$ cat src/rtl/dice_roll_scheduler.sv
// dice_roll_scheduler: shares one die-roll engine between the local button path (A)
// and the I2C host (B). Each roll is granted, spins a wrapping down-counter, latches
// the counter as the result and pulses done for one cycle.
// Optional feature macro: ROLL_STATS_EN (saturating count of successful rolls on
// roll_count). Without it roll_count is tied to zero.
module dice_roll_scheduler #(
  parameter int unsigned SIDES_W = 7,
  parameter int unsigned SPIN_W  = 8
) (
  input  logic               clk,
  input  logic               rst,
  input  logic               a_req,
  input  logic [SIDES_W-1:0] a_sides,
  input  logic               b_req,
  input  logic [SIDES_W-1:0] b_sides,
  input  logic [SPIN_W-1:0]  b_spin,
  output logic               a_gnt,
  output logic               b_gnt,
  output logic               done,
  output logic               err,
  output logic               owner,
  output logic [SIDES_W-1:0] result,
  output logic               result_valid,
  output logic               busy,
  output logic [7:0]         roll_count
);

  typedef enum logic [1:0] {StIdle, StSpin, StDone} state_e;

  state_e             state_q, state_d;
  logic               pend_q, pend_d;
  logic               last_q, last_d;    // owner of the previous grant, for round-robin
  logic               owner_q, owner_d;
  logic               err_q, err_d;
  logic [SIDES_W-1:0] sides_q, sides_d;
  logic [SPIN_W-1:0]  spin_q, spin_d;    // remaining SPIN cycles after this one (B only)
  logic [SIDES_W-1:0] ctr_q, ctr_d;
  logic [SIDES_W-1:0] result_q, result_d;
  logic               valid_q, valid_d;
  logic               grant_b;
  logic               pick_b;
  logic               spin_exit;
  logic [SIDES_W-1:0] sel_sides;
  logic               roll_ok;           // DONE cycle of a roll that produced a result

  // Next-state logic: arbitration in IDLE, counter spin, one-cycle DONE.
  always_comb begin
    state_d   = state_q;
    last_d    = last_q;
    owner_d   = owner_q;
    err_d     = err_q;
    sides_d   = sides_q;
    spin_d    = spin_q;
    ctr_d     = ctr_q;
    result_d  = result_q;
    valid_d   = valid_q;
    grant_b   = 1'b0;
    pick_b    = 1'b0;
    spin_exit = 1'b0;
    sel_sides = a_sides;
    roll_ok   = 1'b0;

    unique case (state_q)
      StIdle: begin
        if (a_req || pend_q) begin
          // B wins when it is the only candidate, or on a tie when A went last.
          pick_b    = pend_q && (!a_req || !last_q);
          grant_b   = pick_b;
          sel_sides = pick_b ? b_sides : a_sides;
          owner_d   = pick_b;
          last_d    = pick_b;
          sides_d   = sel_sides;
          spin_d    = pick_b ? b_spin : '0;
          ctr_d     = sel_sides;
          if (sel_sides == '0) begin
            err_d   = 1'b1;
            state_d = StDone;
          end else begin
            err_d   = 1'b0;
            state_d = StSpin;
          end
        end
      end
      StSpin: begin
        spin_exit = owner_q ? (spin_q == '0) : !a_req;
        ctr_d     = (ctr_q == SIDES_W'(1)) ? sides_q : ctr_q - 1'b1;
        if (spin_q != '0) begin
          spin_d = spin_q - 1'b1;
        end
        if (spin_exit) begin
          result_d = ctr_q;
          state_d  = StDone;
        end
      end
      StDone: begin
        state_d = StIdle;
        if (!err_q) begin
          valid_d = 1'b1;
          roll_ok = 1'b1;
        end
      end
      default: state_d = StIdle;
    endcase

    // One-deep B request; a pulse coincident with B's grant re-arms it.
    if (b_req) begin
      pend_d = 1'b1;
    end else if (grant_b) begin
      pend_d = 1'b0;
    end else begin
      pend_d = pend_q;
    end
  end

  // State and datapath registers.
  always_ff @(posedge clk or posedge rst) begin
    if (rst) begin
      state_q  <= StIdle;
      pend_q   <= 1'b0;
      last_q   <= 1'b1;
      owner_q  <= 1'b0;
      err_q    <= 1'b0;
      sides_q  <= '0;
      spin_q   <= '0;
      ctr_q    <= '0;
      result_q <= '0;
      valid_q  <= 1'b0;
    end else begin
      state_q  <= state_d;
      pend_q   <= pend_d;
      last_q   <= last_d;
      owner_q  <= owner_d;
      err_q    <= err_d;
      sides_q  <= sides_d;
      spin_q   <= spin_d;
      ctr_q    <= ctr_d;
      result_q <= result_d;
      valid_q  <= valid_d;
    end
  end

  // Outputs decoded from state.
  always_comb begin
    a_gnt        = (state_q == StSpin) && !owner_q;
    b_gnt        = (state_q == StSpin) && owner_q;
    done         = (state_q == StDone);
    err          = (state_q == StDone) && err_q;
    busy         = (state_q != StIdle);
    owner        = owner_q;
    result       = result_q;
    result_valid = valid_q;
  end

`ifdef ROLL_STATS_EN
  logic [7:0] count_q;

  // Saturating count of successful rolls.
  always_ff @(posedge clk or posedge rst) begin
    if (rst) begin
      count_q <= 8'd0;
    end else if (roll_ok && (count_q != 8'hFF)) begin
      count_q <= count_q + 8'd1;
    end
  end

  assign roll_count = count_q;
`else
  logic unused_roll_ok;
  assign unused_roll_ok = roll_ok;
  assign roll_count     = 8'd0;
`endif

endmodule

$ cat config.mk
export PLATFORM = asap7
export DESIGN_NAME = dice_roll_scheduler
export DESIGN_NICKNAME = d
export VERILOG_FILES = /design/src/rtl/dice_roll_scheduler.sv
export SDC_FILE = /design/constraint.sdc
export NUM_CORES = 1
export LEC_CHECK = 0
export ABC_AREA = 1
export BUFFER_PORTS_ARGS = -buffer_cell BUFx2_ASAP7_75t_R
export CAP_MARGIN = 20
export CORE_UTILIZATION = 52
export CORNER = TC
export DETAILED_ROUTE_END_ITERATION = 6
export GPL_ROUTABILITY_DRIVEN = 0
export GPL_TIMING_DRIVEN = 0
export PLACE_DENSITY = 0.88
export SETUP_SLACK_MARGIN = 20.0
export SYNTH_ARGS = -nofsm -noshare
export SYNTH_HDL_FRONTEND = slang
export SYNTH_SLANG_ARGS = --single-unit
$ cat constraint.sdc
# times in ps, capacitances in fF
create_clock -name clk -period 330 [get_ports clk]
set_input_delay 66 -clock clk [delete_from_list [all_inputs] [get_ports clk]]
set_output_delay 66 -clock clk [all_outputs]
set_load 0.5 [all_outputs]
==> flow_metrics.tcl, run 1 <==
set metrics [dict create \
    outcome "completed" \
    hold_start "b_req" \
    diodes 0 \
    nFillCells 391 \
    overflow 0 \
    clkTransAtPathRegs_ps 32 \
    clockBufferDepth 2 \
    mostFrequentLayoutCell "BUFx2" \
    power.leakage_nw 29.1 \
    cts_max_level 2 \
    synth_top_area_frac 0.354 \
    io_pins 48 \
    drv_cap 0 \
    fin_crit_ps 295 \
    maxSlewHeadroom 0.625 \
    drive_above_1_share 0.258 \
    hold_viol 0 \
    cp_slowest_stage_delay_ps 73 \
    rsz0062_at_grt "false" \
    portBuffers 39 \
    slowest_stage "DFFASRHQNx1" \
    grt_start_max_net_pins 37 \
    cp.arrival_ps 229 \
    r2r-start "state_q[1]" \
    ys_seq_elements 36 \
    period_share 0.893 \
    internal_power_uw 541 \
    dp_hpwl_um 559 \
    initial_core_util 0.540 \
    num_rows 31 \
    die_x_um 10.6 \
    path_class "reg2out" \
    ys_warn_count 1 \
    track_usage 0.0797 \
    viasPerCell 5.89 \
    grt_pass1_vias 2640 \
    first_iter_violations 39 \
    synthDistinctLibCells 26 \
    synthTopCellsByArea "DFFASRHQNx1 35%, OAI21x1 10%, NAND2x1 8.2%" \
    timing.critical_path.required_ps 264 \
    startpoint "state_q[0]" \
    core_area_um2 71.4 \
    cp-start-kind "flop" \
    crit_buf_inv 3 \
    switching_share 0.490 \
    fmax_mhz 3390 \
    path_cells "INVx3, NAND2x2, BUFx6f, NOR2x1, BUFx2" \
    power.net_switching_uw 519 \
    p_seq_frac 0.265 \
    firstDrtPassIters 4 \
    syn-cell-area_um2 38.6 \
    total_power_mw 1.06 \
    die_area_um2 113 \
    layout_common_cells "58 x BUFx2, 50 x INVx1, 36 x NAND2x1, 36 x DFFASRHQNx1, 36 x TIEHIx1" \
    grt_first_pass_wirelength_mm 1.15 \
    ir_worst_vdd_v 0.00551 \
    drc 0 \
    clk_latency_ps 53 \
    setup_tns_ps 0 \
    num_vias 2698 \
    dp_slack_ps 39.9 \
    cp.depth 5 \
    finClkSkew_ps 4.59 \
    combPwrFrac 0.666 \
    yosys.area.top_type "DFFASRHQNx1" \
    fin_nets 422 \
    root_buffer "BUFx2" \
    cts_sinks 36 \
    crit_path_end_kind "output pin" \
    areaGrowthSynthToFinish_pct 20.7 \
    hold_class "in2reg" \
    cp_max_fo 6 \
    synth_area_per_cell_um2 0.128 \
    setup_violations 0 \
    synth_seq_area_share 0.354 \
    routedWlPerCell_um 1.52 \
    detail-route-antenna-nets 0 \
    cts_inserted_buffers 5 \
    crit_family "flip-flops" \
    dp_cells 444 \
    r2r_cells 7 \
    die_h_um 10.6 \
    routed_wl_um 694 \
    cts_tree "built" \
    fin_cells 458 \
    worst_slack_ps 35.4 \
    power.density_nw_per_um2 22800 \
    hold-path-cell-count 3 \
    worst-slew-pin-transition_ps 120 \
    final_util 0.652 \
    syn_inst 301 \
    clockPowerShare 0.068 \
    final-max-slew-violation-count 0 \
]
==> final cells by class <==
type / instances / area [µm²] / area share
flip-flops and latches: 36 / 13.6 / 0.293
tie cells: 44 / 1.92 / 0.0414
plain buffers: 18 / 1.50 / 0.0323
multi-input cells: 191 / 20.9 / 0.449
repair buffers: 46 / 3.63 / 0.0780
well taps: 62 / 1.81 / 0.0388
inverters: 54 / 2.48 / 0.0533
clock buffers: 7 / 0.642 / 0.0138
==> logic make-up after synthesis <==
family / share of synthesized area
AO/OA/AOI/OAI: 0.242
flip-flops: 0.354
XOR/XNOR: 0.0250
buffers and inverters: 0.101
AND/OR/NAND/NOR: 0.275
other: 0.00227
==> path summary, 6_finish.rpt <==
path,end,slack [ps]
min in group asynchronous,spin_q[3],33
max in group asynchronous,last_q,212
hold reg to reg,ctr_q[6],58
hold / removal,pend_q,23
setup / recovery,a_gnt,35
setup reg to reg,ctr_q[1],38
==> power by group through the flow <==
stage	logic, mW	registers (mW)	clock network [mW]
finish	0.706	0.282	0.0726
global route	0.740	0.285	0.0775
CTS	0.697	0.281	0.0728
detailed placement	0.683	0.290	0
global placement	0.672	0.288	0
floorplan	0.595	0.282	0
==> registers in the layout, indices dropped and copies added, names as in the netlist <==
register,count
ctr_q,7
err_q,1
last_q,1
owner,1
pend_q,1
result,7
result_valid,1
sides_q,7
spin_q,8
state_q,2
==> synthesized netlist by cell type <==
cell type,instances
INVx1,50
DFFASRHQNx1,36
NAND2x1,36
OAI21x1,33
NOR2x1,24
AO21x1,23
NAND3x1,17
AOI21x1,15
BUFx2,14
AND3x1,8
OA21x2,8
NAND2x2,6
XOR2x2,6
AND2x2,5
INVx3,4
BUFx3,3
AOI211x1,2
OAI22x1,2
OR3x1,2
AO22x1,1
AOI22x1,1
BUFx6f,1
NOR2x2,1
NOR3x2,1
TIEHIx1,1
TIELOx1,1
==> repair_timing <==
| item | in CTS | in global routing |
|---|---|---|
| resized for setup | 3 | 0 |
| endpoints found under the setup margin | 2 | 2 |
| pin swaps | 0 | 1 |
| setup buffers | 2 | 3 |
| hold buffers | 0 | 0 |
==> routing by layer <==
layer  global-route usage  routed length, µm
M6                      0                  0
M3                  0.165                356
M4                 0.0236                 71
M5                 0.0313                 30
M2                  0.169                236
M7                      0                  0
==> through the flow <==
stage / area (µm²) / hold WS (ps)
CTS: 45.9 / 23.5
detailed placement: 45.0 / 58.7
global placement: 45.0 / 58.1
floorplan: 40.4 / 55.8
global route: 46.5 / 20.7
finish: 46.5 / 23.3
==> worst reg2reg max path: stages (launching register included) <==
cell	delay, ps
DFFASRHQNx1	77
BUFx3	32
INVx1	13
AO21x1	36
AND2x2	38
INVx1	33
OA21x2	31
AOI22x1	14
Note: power is estimated with default switching activity, not from simulation.
==> run 2: changes to the inputs <==
- clock period: 330 -> 285 ps (I/O delays scaled with it)
==> run 2 against run 1 <==
Design area is 5.0% higher. Register-to-register slack worse by 18 ps. Total power is 26% higher. First-iteration DRC count stayed put. Flip-flop and latch count stayed put. Critical path type unchanged. Global-route usage is 0.27 points higher. Utilization is 3.3 points higher. Final cell count is 3.7% higher. Wire length is 9.1% higher. Clock power is 15% higher. Via count is 6.2% higher. Clock-buffer cell count stayed put.
==> flow_metrics.tcl, run 2 (same netlist as run 1, synthesis figures left out) <==
set metrics [dict create \
    outcome "completed" \
    hold_buffers 0 \
    power.leakage_nw 32.5 \
    cts_tree "built" \
    wl_m3_um 385 \
    core_area_um2 71.4 \
    timing.critical_path.required_ps 228 \
    num_vias 2864 \
    clk_latency_ps 54 \
    layout_common_cells "52 x BUFx2, 48 x INVx1, 36 x DFFASRHQNx1, 36 x TIEHIx1, 35 x NAND2x1" \
    overflow 0 \
    drc 0 \
    wl_m2_um 250 \
    grt_first_pass_wirelength_mm 1.19 \
    final_util 0.685 \
    slowest_stage "DFFASRHQNx1" \
    root_buffer "BUFx2" \
    crit_path_end_kind "output pin" \
    largest-register "spin_q" \
    worst_slack_ps 11.9 \
    path_class "reg2out" \
    fin_nets 439 \
    diodes 0 \
    routedWlPerCell_um 1.59 \
    maxSlewHeadroom 0.628 \
    first_iter_violations 39 \
    num_rows 31 \
    cts_max_level 2 \
    cp_max_fo 3 \
    crit_family "flip-flops" \
    final-max-slew-violation-count 0 \
    mostFrequentLayoutCell "BUFx2" \
    crit_buf_inv 3 \
    hold_viol 0 \
    initial_core_util 0.540 \
    largest_reg_flops 8 \
    detail-route-antenna-nets 0 \
    routed_wl_um 757 \
    clockBufferDepth 2 \
    firstDrtPassIters 2 \
    drv_cap 0 \
    dr.max_layer_used "M5" \
    fin_crit_ps 273 \
    finalInstanceArea_um2 48.9 \
    cts_sinks 36 \
    worst-slew-pin-transition_ps 119 \
    die_h_um 10.6 \
    placed_cell_area_um2 45.0 \
    grt_start_max_net_pins 37 \
    path_cells "BUFx3, INVx2, AND3x1, BUFx3" \
    cp.arrival_ps 216 \
    track_usage 0.0824 \
    nFillCells 340 \
    crit_top_cell "BUFx3" \
    die_area_um2 113 \
    cp_slowest_stage_delay_ps 78 \
    clkTransAtPathRegs_ps 34 \
    finClkSkew_ps 5.71 \
    power.density_nw_per_um2 27200 \
    die_x_um 10.6 \
    fmax_mhz 3660 \
    hold_class "in2reg" \
    portBuffers 39 \
    ir_worst_vdd_v 0.00690 \
    period_share 0.958 \
    cp-start-kind "flop" \
    io_pins 48 \
    viasPerCell 6.03 \
    grt_pass1_vias 2694 \
    setup_violations 0 \
    drive_above_1_share 0.305 \
    dp_hpwl_um 559 \
    cts_inserted_buffers 5 \
    wl_m4_um 84 \
    rsz0062_at_grt "true" \
    dp_slack_ps -5.14 \
    areaGrowthSynthToFinish_pct 26.8 \
]
[run 2: where the power goes]
part | switching (mW) | total [mW] | internal (mW)
sequential | 0.0634 | 0.326 | 0.263
combinational | 0.526 | 0.922 | 0.396
clock | 0.0476 | 0.0835 | 0.0359
[run 2: what timing repair did]
item                                    4_1_cts  5_1_grt
resized for setup                             8       14
setup buffers                                13        9
endpoints found under the setup margin       36       22
pin swaps                                     5        5
endpoints found under the hold margin         0        0
[run 2: path summary, 6_finish.rpt]
kind,slack (ps),end,startpoint,depth (start not counted)
max in group asynchronous,177,last_q,rst,3
min in group asynchronous,25,ctr_q[0],rst,2
worst max register to register,21,ctr_q[2],state_q[0],8
worst max-delay path,12,err,state_q[1],4
worst min register to register,57,ctr_q[6],ctr_q[6],1
worst min-delay path,15,pend_q,b_req,3
[run 2: stage by stage]
step           cells  power (mW)  hold WS [ps]  setup TNS (ps)
2_1_floorplan    343        1.02          55.8               0
3_3_place_gp     444        1.11          58.1           -3.01
3_5_place_dp     444        1.13          58.7           -30.2
4_1_cts          464        1.26          14.5               0
5_1_grt          475        1.38          12.7               0
6_report         475        1.33          15.3               0
[run 2: layout make-up]
type                            instances  area [µm²]  share of cell area
Clock buffer                            7       0.642              0.0131
Tie cell                               44        1.92              0.0394
Timing Repair Buffer                   63        5.35               0.109
Inverter                               54        2.52              0.0516
Tap cell                               62        1.81              0.0370
Multi-Input combinational cell        191        21.3               0.435
Sequential cell                        36        13.6               0.279
Buffer                                 18        1.71              0.0349
[run 2: tightest hold or removal path, cell delays in order]
cell,delay [ps]
BUFx2,15
INVx1,8
OAI21x1,8
[run 2: routing by layer]
| layer | track usage | vias up |
|---|---|---|
| M1 | - | 1124 |
| M2 | 0.173 | 1524 |
| M3 | 0.171 | 179 |
| M4 | 0.0236 | 37 |
| M5 | 0.0340 | 0 |
| M6 | 0 | 0 |
| M7 | 0 | - |
